`config.mk`:
```
export PLATFORM = ihp-sg13g2
export DESIGN_NAME = fifo_read_packer
export DESIGN_NICKNAME = d
export VERILOG_FILES = /design/src/rtl/fifo_pack_pkg.sv /design/src/rtl/idle_timer.sv /design/src/rtl/fifo_read_packer.sv
export SDC_FILE = /design/constraint.sdc
export NUM_CORES = 1
export LEC_CHECK = 0
export ABC_CLOCK_PERIOD_IN_PS = 2300
export BUFFER_PORTS_ARGS = -buffer_cell sg13g2_buf_2
export CORE_MARGIN = 22
export CORE_UTILIZATION = 40
export CTS_CLUSTER_SIZE = 4
export DETAILED_ROUTE_END_ITERATION = 12
export SYNTH_ARGS = -nofsm -noshare
export SYNTH_HDL_FRONTEND = slang
export SYNTH_SLANG_ARGS = --single-unit
```
`constraint.sdc`:
```
create_clock -name read_clk -period 2.3 [get_ports read_clk]
set_input_delay 0.345 -clock read_clk [delete_from_list [all_inputs] [get_ports read_clk]]
set_output_delay 0.345 -clock read_clk [all_outputs]
set_load 0.02 [all_outputs]
```
`src/rtl/fifo_pack_pkg.sv`:
```
// Shared defaults and derived widths for the FIFO read-side byte packer.
// Also carries the width helper used to size counters from their maximum value.
package fifo_pack_pkg;

   localparam int DEF_DATA_WIDTH = 8;
   localparam int DEF_PACK       = 4;
   localparam int DEF_TIMEOUT    = 16;

   // Bits needed to hold every value in 0..max_val.
   function automatic int width_for(input int max_val);
      return (max_val < 1) ? 1 : $clog2(max_val + 1);
   endfunction

   localparam int WORD_WIDTH = DEF_DATA_WIDTH * DEF_PACK;
   localparam int CNT_WIDTH  = width_for(DEF_PACK);
   localparam int TMR_WIDTH  = width_for(DEF_TIMEOUT);

endpackage

```
`src/rtl/idle_timer.sv`:
```
// Saturating idle counter: counts enabled cycles up to TIMEOUT and flags expiry.
// expired is raised in the cycle the count reaches TIMEOUT, and stays up while saturated.
module idle_timer
   import fifo_pack_pkg::*;
#(
   parameter int TIMEOUT = DEF_TIMEOUT
) (
   input  logic read_clk,
   input  logic write_rst,
   input  logic en,
   input  logic clr,
   output logic expired
);

   localparam int TMR_W = width_for(TIMEOUT);
   localparam logic [TMR_W-1:0] TC    = TMR_W'(TIMEOUT);
   localparam logic [TMR_W-1:0] TC_M1 = TMR_W'(TIMEOUT - 1);

   logic [TMR_W-1:0] cnt;

   always_ff @(posedge read_clk or posedge write_rst) begin
      if (write_rst) begin
         cnt <= '0;
      end else if (clr) begin
         cnt <= '0;
      end else if (en && (cnt != TC)) begin
         cnt <= cnt + 1'b1;
      end
   end

   // Independent of clr so the packer can use expiry to decide whether to clear.
   assign expired = (cnt == TC) || (en && (cnt == TC_M1));

endmodule

```
`src/rtl/fifo_read_packer.sv`:
```
// Pops bytes from the async FIFO read port and packs them little-endian into wide words,
// emitting zero-padded partial words on idle timeout or flush.
module fifo_read_packer
   import fifo_pack_pkg::*;
#(
   parameter int DATA_WIDTH = DEF_DATA_WIDTH,
   parameter int PACK       = DEF_PACK,
   parameter int TIMEOUT    = DEF_TIMEOUT
) (
   input  logic                          read_clk,
   input  logic                          write_rst,
   input  logic                          fifo_empty,
   input  logic [DATA_WIDTH-1:0]         fifo_rdata,
   output logic                          fifo_rd_en,
   input  logic                          flush,
   output logic [DATA_WIDTH*PACK-1:0]    m_data,
   output logic [width_for(PACK)-1:0]    m_bytes,
   output logic                          m_valid,
   input  logic                          m_ready
);

   localparam int W_WORD = DATA_WIDTH * PACK;
   localparam int W_CNT  = width_for(PACK);
   localparam logic [W_CNT-1:0] CNT_FULL = W_CNT'(PACK);
   localparam logic [W_CNT-1:0] CNT_LAST = W_CNT'(PACK - 1);

   logic [DATA_WIDTH-1:0] acc [PACK];
   logic [W_CNT-1:0]      count;
   logic                  pending;
   logic                  flush_req;

   logic              acc_full;
   logic              out_free;
   logic              load_full;
   logic              pop_ok;
   logic              partial_go;
   logic              timer_en;
   logic              timer_clr;
   logic              timed_out;
   logic [W_WORD-1:0] acc_word;

   assign acc_full  = (count == CNT_FULL);
   assign out_free  = !m_valid || m_ready;
   assign load_full = acc_full && out_free;

   // A full word draining this cycle frees slot 0, so a pop may overlap the load.
   // pop_ok excludes partial-emit suppression so the timer never depends on its own expiry.
   assign pop_ok = !fifo_empty &&
                   (load_full || (!acc_full && !(pending && (count == CNT_LAST))));

   assign partial_go = (timed_out || flush_req) && !pending && (count != '0) &&
                       out_free && !load_full;

   assign fifo_rd_en = pop_ok && !partial_go && !write_rst;

   assign timer_en  = (count != '0) && !pending && !pop_ok;
   assign timer_clr = fifo_rd_en || (count == '0) || partial_go;

   idle_timer #(
      .TIMEOUT (TIMEOUT)
   ) u_idle_timer (
      .read_clk  (read_clk),
      .write_rst (write_rst),
      .en        (timer_en),
      .clr       (timer_clr),
      .expired   (timed_out)
   );

   // Slots at or above count read as zero, giving the padded partial word for free.
   always_comb begin
      acc_word = '0;
      for (int i = 0; i < PACK; i++) begin
         if (W_CNT'(i) < count) begin
            acc_word[i*DATA_WIDTH +: DATA_WIDTH] = acc[i];
         end
      end
   end

   always_ff @(posedge read_clk or posedge write_rst) begin
      if (write_rst) begin
         count     <= '0;
         pending   <= 1'b0;
         flush_req <= 1'b0;
         for (int i = 0; i < PACK; i++) begin
            acc[i] <= '0;
         end
      end else begin
         pending <= fifo_rd_en;

         if (load_full || partial_go) begin
            count <= '0;
         end else if (pending) begin
            count <= count + 1'b1;
         end

         for (int i = 0; i < PACK; i++) begin
            if (pending && (count == W_CNT'(i))) begin
               acc[i] <= fifo_rdata;
            end
         end

         if (flush) begin
            flush_req <= 1'b1;
         end else if (partial_go || (flush_req && (count == '0) && !pending)) begin
            flush_req <= 1'b0;
         end
      end
   end

   always_ff @(posedge read_clk or posedge write_rst) begin
      if (write_rst) begin
         m_data  <= '0;
         m_bytes <= '0;
         m_valid <= 1'b0;
      end else if (load_full || partial_go) begin
         m_data  <= acc_word;
         m_bytes <= count;
         m_valid <= 1'b1;
      end else if (m_ready) begin
         m_valid <= 1'b0;
      end
   end

endmodule

```
==> results of run 1 <==
==> flip-flops by register name (all words and copies together), names as in the netlist <==
name              cells
count                 3
m_bytes               3
m_data               32
u_idle_timer.cnt      5
m_valid               1
pending               1
flush_req             1
acc                  32
==> per-layer routing <==
metal   track usage [%]  vias to the layer above  wire length, um
Metal1                -                     1288                -
Metal2             12.7                     1052             5440
Metal3             9.24                       14             5310
Metal4                0                        0               83
Metal5                0                        -                0
==> final timing paths <==
path	end	cells past startpoint
max	fifo_rd_en	6
min	flush_req	3
max reg2reg	m_bytes[0]	7
min reg2reg	m_data[22]	2
max in group asynchronous	m_data[7]	5
min in group asynchronous	pending	2
==> stage by stage <==
stage / utilization, % / hold slack, ns / total power [W] / instance area [sq um]
2_1_floorplan: - / 0.266 / 0.00323 / 6210
3_3_place_gp: 44.2 / 0.282 / 0.00341 / 6650
3_5_place_dp: 44.2 / 0.282 / 0.00343 / 6650
4_1_cts: 46.9 / 0.155 / 0.00430 / 7050
5_1_grt: 46.9 / 0.144 / 0.00445 / 7050
6_report: 46.9 / 0.168 / 0.00427 / 7050
==> cells in the mapped netlist (2+ instances only) <==
cell type / number / area share, %
buf_1: 7 / 0.82
nor2b_1: 3 / 0.44
dfrbpq_1: 78 / 62
nor3_2: 2 / 0.53
buf_8: 2 / 0.76
buf_2: 6 / 0.88
nand3b_1: 2 / 0.41
and3_1: 3 / 0.61
a21oi_1: 7 / 1.0
nand2_1: 18 / 2.1
and2_1: 4 / 0.58
nand3_1: 21 / 3.1
mux2_1: 32 / 9.3
o21ai_1: 56 / 8.2
nor2_2: 2 / 0.35
or4_1: 2 / 0.47
nor4_1: 3 / 0.53
nor3_1: 2 / 0.29
or3_1: 5 / 1.0
inv_1: 34 / 3.0
nor2_1: 9 / 1.1
a221oi_1: 4 / 0.93
==> power breakdown <==
group,total (W),switching [W],internal [W]
sequential,0.00255,0.000134,0.00241
combinational,0.000854,0.000477,0.000377
clock,0.000866,0.000339,0.000526
total,0.00427,0.000950,0.00331
==> logic make-up (layout without fill, tap and decap cells) <==
| logic type | after synthesis | in the layout |
|---|---|---|
| AO/OA/AOI/OAI | 69 | 69 |
| XOR/XNOR | 1 | 1 |
| buffers and inverters | 51 | 130 |
| flip-flops | 78 | 78 |
| multiplexers | 32 | 32 |
| AND/OR/NAND/NOR | 79 | 79 |
==> area by class of cell <==
type | count | area [sq um] | share of cell area [%]
clock inverters | 2 | 10.9 | 0.154
inverters | 34 | 185 | 2.62
clock buffers | 17 | 392 | 5.56
repair buffers | 77 | 650 | 9.21
flip-flops and latches | 78 | 3820 | 54.2
multi-input cells | 181 | 1990 | 28.3
==> tightest hold or removal path: cells and delay by family <==
family                 cells  cell delay [ns]
buffers and inverters      2             0.09
AO/OA/AOI/OAI              1             0.03
==> key figures, run 1 <==
Run status
  – Status: finished with violations
  – Failing checks: max-fanout violations

Final layout
  – Fraction of layout cells with a size suffix above 1: approximately 19%
  – ANT cells: 0
  – Area added between synthesis and finish: 13.5%
  – Most frequent cells in the layout: dfrbpq_1, o21ai_1, buf_2, inv_1, mux2_1
  – Most common cell after layout, fill and taps aside: dfrbpq_1
  – FILL cells: roughly 890
  – Nets: around 400
  – Final Non-Filler Cells: a little under 400

Placement
  – Worst slack at placement: roughly 0.63 ns
  – Cell count after placement: 370
  – Post-DP HPWL: approximately 8400 um
  – Routability cong.: around 0.55
  – Port buffer count: 49

Synthesis
  – Syn. warnings: 1
  – Number of synthesized register bits: 78
  – Xor-xnor portion of the synthesized cell area: less than 1%
  – Post-synthesis mux area share: under 10%
  – Cell area after synthesis: 0.00621 sq mm
  – Area fraction in compound gates after synthesis: around a tenth
  – Sequential share of the synthesized area: around three fifths
  – Mapped Cells: 310
  – Syn Area/Cell: ~20 sq um
  – Top_reg_cell synth: dfrbpq_1
  – Largest family of logic cells by synthesized area: simple AND/OR/NAND/NOR gates
  – Simple-gate share of the synthesized area: 11.9%
  – Unique masters post-synth: 30
  – Synthesized Nets: around 320

CTS
  – Postcts setup bufs: 0
  – H-tree depth: 4
  – CTS sink count: 78
  – Clock-pin slew of the registers on the worst-case setup and hold paths: ~0.03 ns
  – Root Buffer: buf_4
  – Max clock buf depth: 2
  – CTS resizes: 0
  – CTS buffer count: 17
  – Post-CTS Hold Fix Bufs: 0
  – Clock latency on the worst-skew pair: about 0.33 ns
  – CTS tree: done

STA
  – Final Critical Period: 1.82 ns
  – Hold Vio Cnt, Final: 0
  – # setup viols final: 0
  – Final setup TNS: 0 ns
  – Max-fanout violation count: 1
  – RSZ-0062 raised after global routing: false
  – Post-route clock period utilization: 79.1%
  – Clock skew: ~0.0044 ns
  – Setup WS post-layout: 0.480 ns
  – Max Fclk: 0.549 GHz
  – Slew Limit Headroom: 82.4%
  – Worst Tran Pin Value: 0.442 ns
  – Max Slew Vio Count: 0

Worst setup path
  – Worst EP arrival: 1.48 ns
  – Crit-path cells: buf_1, and2_1, a21o_1, nor3_1, nor2b_1, buf_2
  – R2r setup slk: 0.71 ns
  – CP startpoint: count[1]
  – Critical Path Source Type: register
  – Slowest stage delay, CP: around 0.21 ns
  – CP Buf/Inv Count: 2
  – Setup Crit Path Kind: register to output pin
  – Required @ worst endpoint: approximately 2.0 ns
  – Worst path slowest cell: dfrbpq_1
  – Delay-heaviest family, CP: simple AND/OR/NAND/NOR gates
  – CP endpoint kind: output pin
  – Worst-path fanout max: 8
  – RR Startpoint: u_idle_timer.cnt[1]

GRT
  – Initial antenna violation count: 0
  – Largest net degree at the start of global routing: 17
  – First-pass GRT wire length: 16,800 um
  – Global Route Usage Sum: under 10%
  – Vias in the first global route: roughly 2,600
  – GRT overflow: 0

Floorplanning
  – Initial cell density of the core: between 40 and 50%
  – I/O pins: 50
  – Die Ht: around 170 um
  – Die area: around 0.028 sq mm
  – Tap cells: 0
  – Die W: approximately 170 um
  – Row count: 32
  – Core area: roughly 0.015 sq mm

Route
  – Drt wl/cell: approximately 28 um
  – # DRC: 0
  – Routed WL: roughly 11,000 um
  – Vias: about 2,400
  – Vias per cell: about 6.1
  – TritonRoute pass-1 iters: 4
  – Drt initial violations: 90
  – Antenna-violating nets left: 0

Power
  – Pwr/cell area: roughly 600 mW/mm^2
  – P_leak: ~540 nW
  – VDD IR-drop max: around 0.011 V

Worst hold path
  – Hold path startpoint: flush
  – Min-Delay Path Class: primary input to register

Flow run
  – Max cap viols: 0
No activity file was read; power rests on OpenSTA's default activity.
==> inputs of run 2 (changes only) <==
Settings changed: ABC_AREA from default to 1, ABC_CLOCK_PERIOD_IN_PS 2300 to 1500.
Clock period 2.3 ns to 1.5 ns, I/O delays scaled along.
==> run 2 against run 1 <==
Compared with the run above: largest power group unchanged; non-clock buffer count grew 30; the run still ends with max-fanout violations unresolved; critical endpoint unchanged; die area grew 1.3%; sequential power grew 60%; synthesized area grew 1.8%; power grew 69%; sequential cell count is the same; routed wire length grew 11%.
==> key figures, run 2 <==
STA
  – Slew Limit Headroom: ~86%
  – Final Critical Period: roughly 1.5 ns
  – Max Fclk: ~0.67 GHz
  – Final setup TNS: 0 ns
  – Worst Tran Pin Value: ~0.35 ns
  – Max Slew Vio Count: 0
  – Hold Vio Cnt, Final: 0
  – Clock skew: between 0.004 and 0.005 ns
  – Post-route clock period utilization: between 90% and 100%
  – Max-fanout violation count: 1
  – # setup viols final: 0
  – RSZ-0062 raised after global routing: true

Synthesis
  – Ranking of synthesized cells by area: dfrbpq_1, nand2_1, nand3_1
  – Syn. warnings: 1
  – Most numerous cell in the Yosys netlist: nand2_1
  – Sequential share of the synthesized area: between 60% and 70%
  – Unique masters post-synth: 18
  – Top_reg_cell synth: dfrbpq_1
  – Synthesized Nets: 404
  – Syn Area/Cell: between 15 and 20 sq um
  – Cell area after synthesis: ~0.0063 sq mm
  – Simple-gate share of the synthesized area: 28.5%
  – Largest family of logic cells by synthesized area: simple AND/OR/NAND/NOR gates
  – Number of synthesized register bits: 78
  – Mapped Cells: 391
  – Biggest area consumer among synthesized cells: dfrbpq_1
  – Synth top cells by count: nand2_1, dfrbpq_1, nand3_1
  – Post-synthesis mux area share: 0%
  – Xor-xnor portion of the synthesized cell area: 0.230%
  – Synth top area share: between 60% and 70%
  – Area fraction in compound gates after synthesis: 5.02%

Placement
  – Routability cong.: slightly above 0.5
  – Port buffer count: slightly below 50
  – Post-DP HPWL: about 9000 um

Worst setup path
  – Required @ worst endpoint: about 1.3 ns
  – CP endpoint kind: output pin
  – Slowest stage delay, CP: around 0.19 ns
  – Setup Crit Path Kind: register to output pin
  – Worst-path fanout max: 4
  – Register-to-Register Path Depth: 13
  – Worst EP arrival: ~1.3 ns
  – Crit-path cells: inv_2, nor2_2, nand3_1, nand2_2, nand3_1, nand2_1, nand2_2, buf_8, and2_2, buf_8
  – Critical Path Source Type: register
  – Worst path slowest cell: dfrbpq_2

GRT
  – GRT overflow: 0
  – Largest net degree at the start of global routing: 17
  – Vias in the first global route: 3,037
  – First-pass GRT wire length: between 15,000 and 20,000 um
  – Initial antenna violation count: 0
  – Global Route Usage Sum: 5.88%

Final layout
  – Largest regs: acc (32), m_data (32), u_idle_timer.cnt (5)
  – Area added between synthesis and finish: 18.7%
  – Nets: 511
  – Most frequent cells in the layout: nand2_1, dfrbpq_1, buf_2, buf_1, nand3_1
  – FILL cells: around 960
  – Fraction of layout cells with a size suffix above 1: a little under a fifth
  – Layout Utilization: between 40% and 50%
  – ANT cells: 0
  – Most common cell after layout, fill and taps aside: nand2_1

Power
  – Pwr/cell area: just under 1000 mW/mm^2
  – VDD IR-drop max: around 0.012 V
  – P_leak: 539 nW

Floorplanning
  – Row count: 33
  – Die Ht: 170 um
  – I/O pins: 50
  – Core area: 0.0156 sq mm
  – Tap cells: 0
  – Initial cell density of the core: roughly 40%
  – Die area: 0.0288 sq mm
  – Die W: between 150 and 200 um

CTS
  – Clock-pin slew of the registers on the worst-case setup and hold paths: 0.03 ns
  – CTS tree: done
  – CTS buffer count: 17
  – Clock latency on the worst-skew pair: approximately 0.33 ns
  – Root Buffer: buf_4
  – CTS sink count: 78
  – Post-CTS Hold Fix Bufs: 0
  – Max clock buf depth: 2
  – H-tree depth: 4

Route
  – Vias per cell: 5.61
  – Antenna-violating nets left: 0
  – # DRC: 0
  – Drt wl/cell: roughly 24 um
  – Routed WL: ~12,000 um
  – Vias: roughly 2,800
  – TritonRoute pass-1 iters: 4
  – Drt initial violations: around 110

Flow run
  – Max cap viols: 0

Worst hold path
  – Min-Delay Path Class: primary input to register
  – Hold depth: 2

Run status
  – Failing checks: max-fanout violations
  – Status: finished with violations
run 2: area by class of cell:
| class | instances | area (sq um) | share of cell area [%] |
|---|---|---|---|
| flip-flops and latches | 78 | 3830 | 51.1 |
| clock inverters | 2 | 10.9 | 0.145 |
| inverters | 32 | 178 | 2.37 |
| multi-input cells | 262 | 2170 | 29.0 |
| repair buffers | 107 | 914 | 12.2 |
| clock buffers | 17 | 392 | 5.22 |
run 2: logic make-up (layout without fill, tap and decap cells):
kind of cell	Yosys count	in the layout
and+or+nand+nor	226	226
DFF	78	78
buffers and inverters	51	158
AOI/OAI and AO/OA	35	35
xor gates and xnor gates	1	1
run 2: worst paths after layout:
check	from	to	slack, ns
worst max-delay path	m_valid	fifo_rd_en	0.003
worst min-delay path	flush	flush_req	0.06
worst max register to register	m_valid	m_data[4]	0.10
worst min register to register	acc[15]	acc[15]	0.29
max in group asynchronous	write_rst	m_data[8]	0.77
min in group asynchronous	write_rst	acc[3]	0.17
run 2: critical path, delay by kind of cell (launching register included):
family,cells,cell delay [ns]
and+or+nand+nor,7,0.57
DFF,1,0.19
buffers and inverters,3,0.19
run 2: power breakdown:
group | switching [W] | internal [W]
Sequential | 0.000249 | 0.00383
Combinational | 0.00106 | 0.000757
Clock | 0.000521 | 0.000806
Total | 0.00183 | 0.00539
run 2: timing repair:
action / CTS / global route
pin swaps: 1 / 2
hold endpoints to repair: 0 / 0
endpoints found under the setup margin: 1 / 18
setup buffers: 5 / 6
cloned: 0 / 0
gates resized for setup: 12 / 9
run 2: metal layers:
layer | wire, um | track usage [%] | up-vias | part of all wire, %
Metal1 | - | - | 1519 | -
Metal2 | 6280 | 14.2 | 1239 | 52
Metal3 | 5550 | 9.81 | 34 | 46
Metal4 | 213 | 0 | 0 | 1.8
Metal5 | 0 | 0 | - | 0
run 2: stage by stage:
step                      setup WS, ns  hold WS [ns]  instances  instance area [sq um]  total power (W)
after floorplan                  0.269         0.266        391                   6320          0.00528
after global placement           0.115         0.275        467                   6920          0.00579
after detailed placement        0.0728         0.279        468                   6930          0.00583
after CTS                      0.00105        0.0492        492                   7420          0.00722
after global routing           -0.0858        0.0449        498                   7500          0.00761
final                          0.00266        0.0614        498                   7500          0.00722
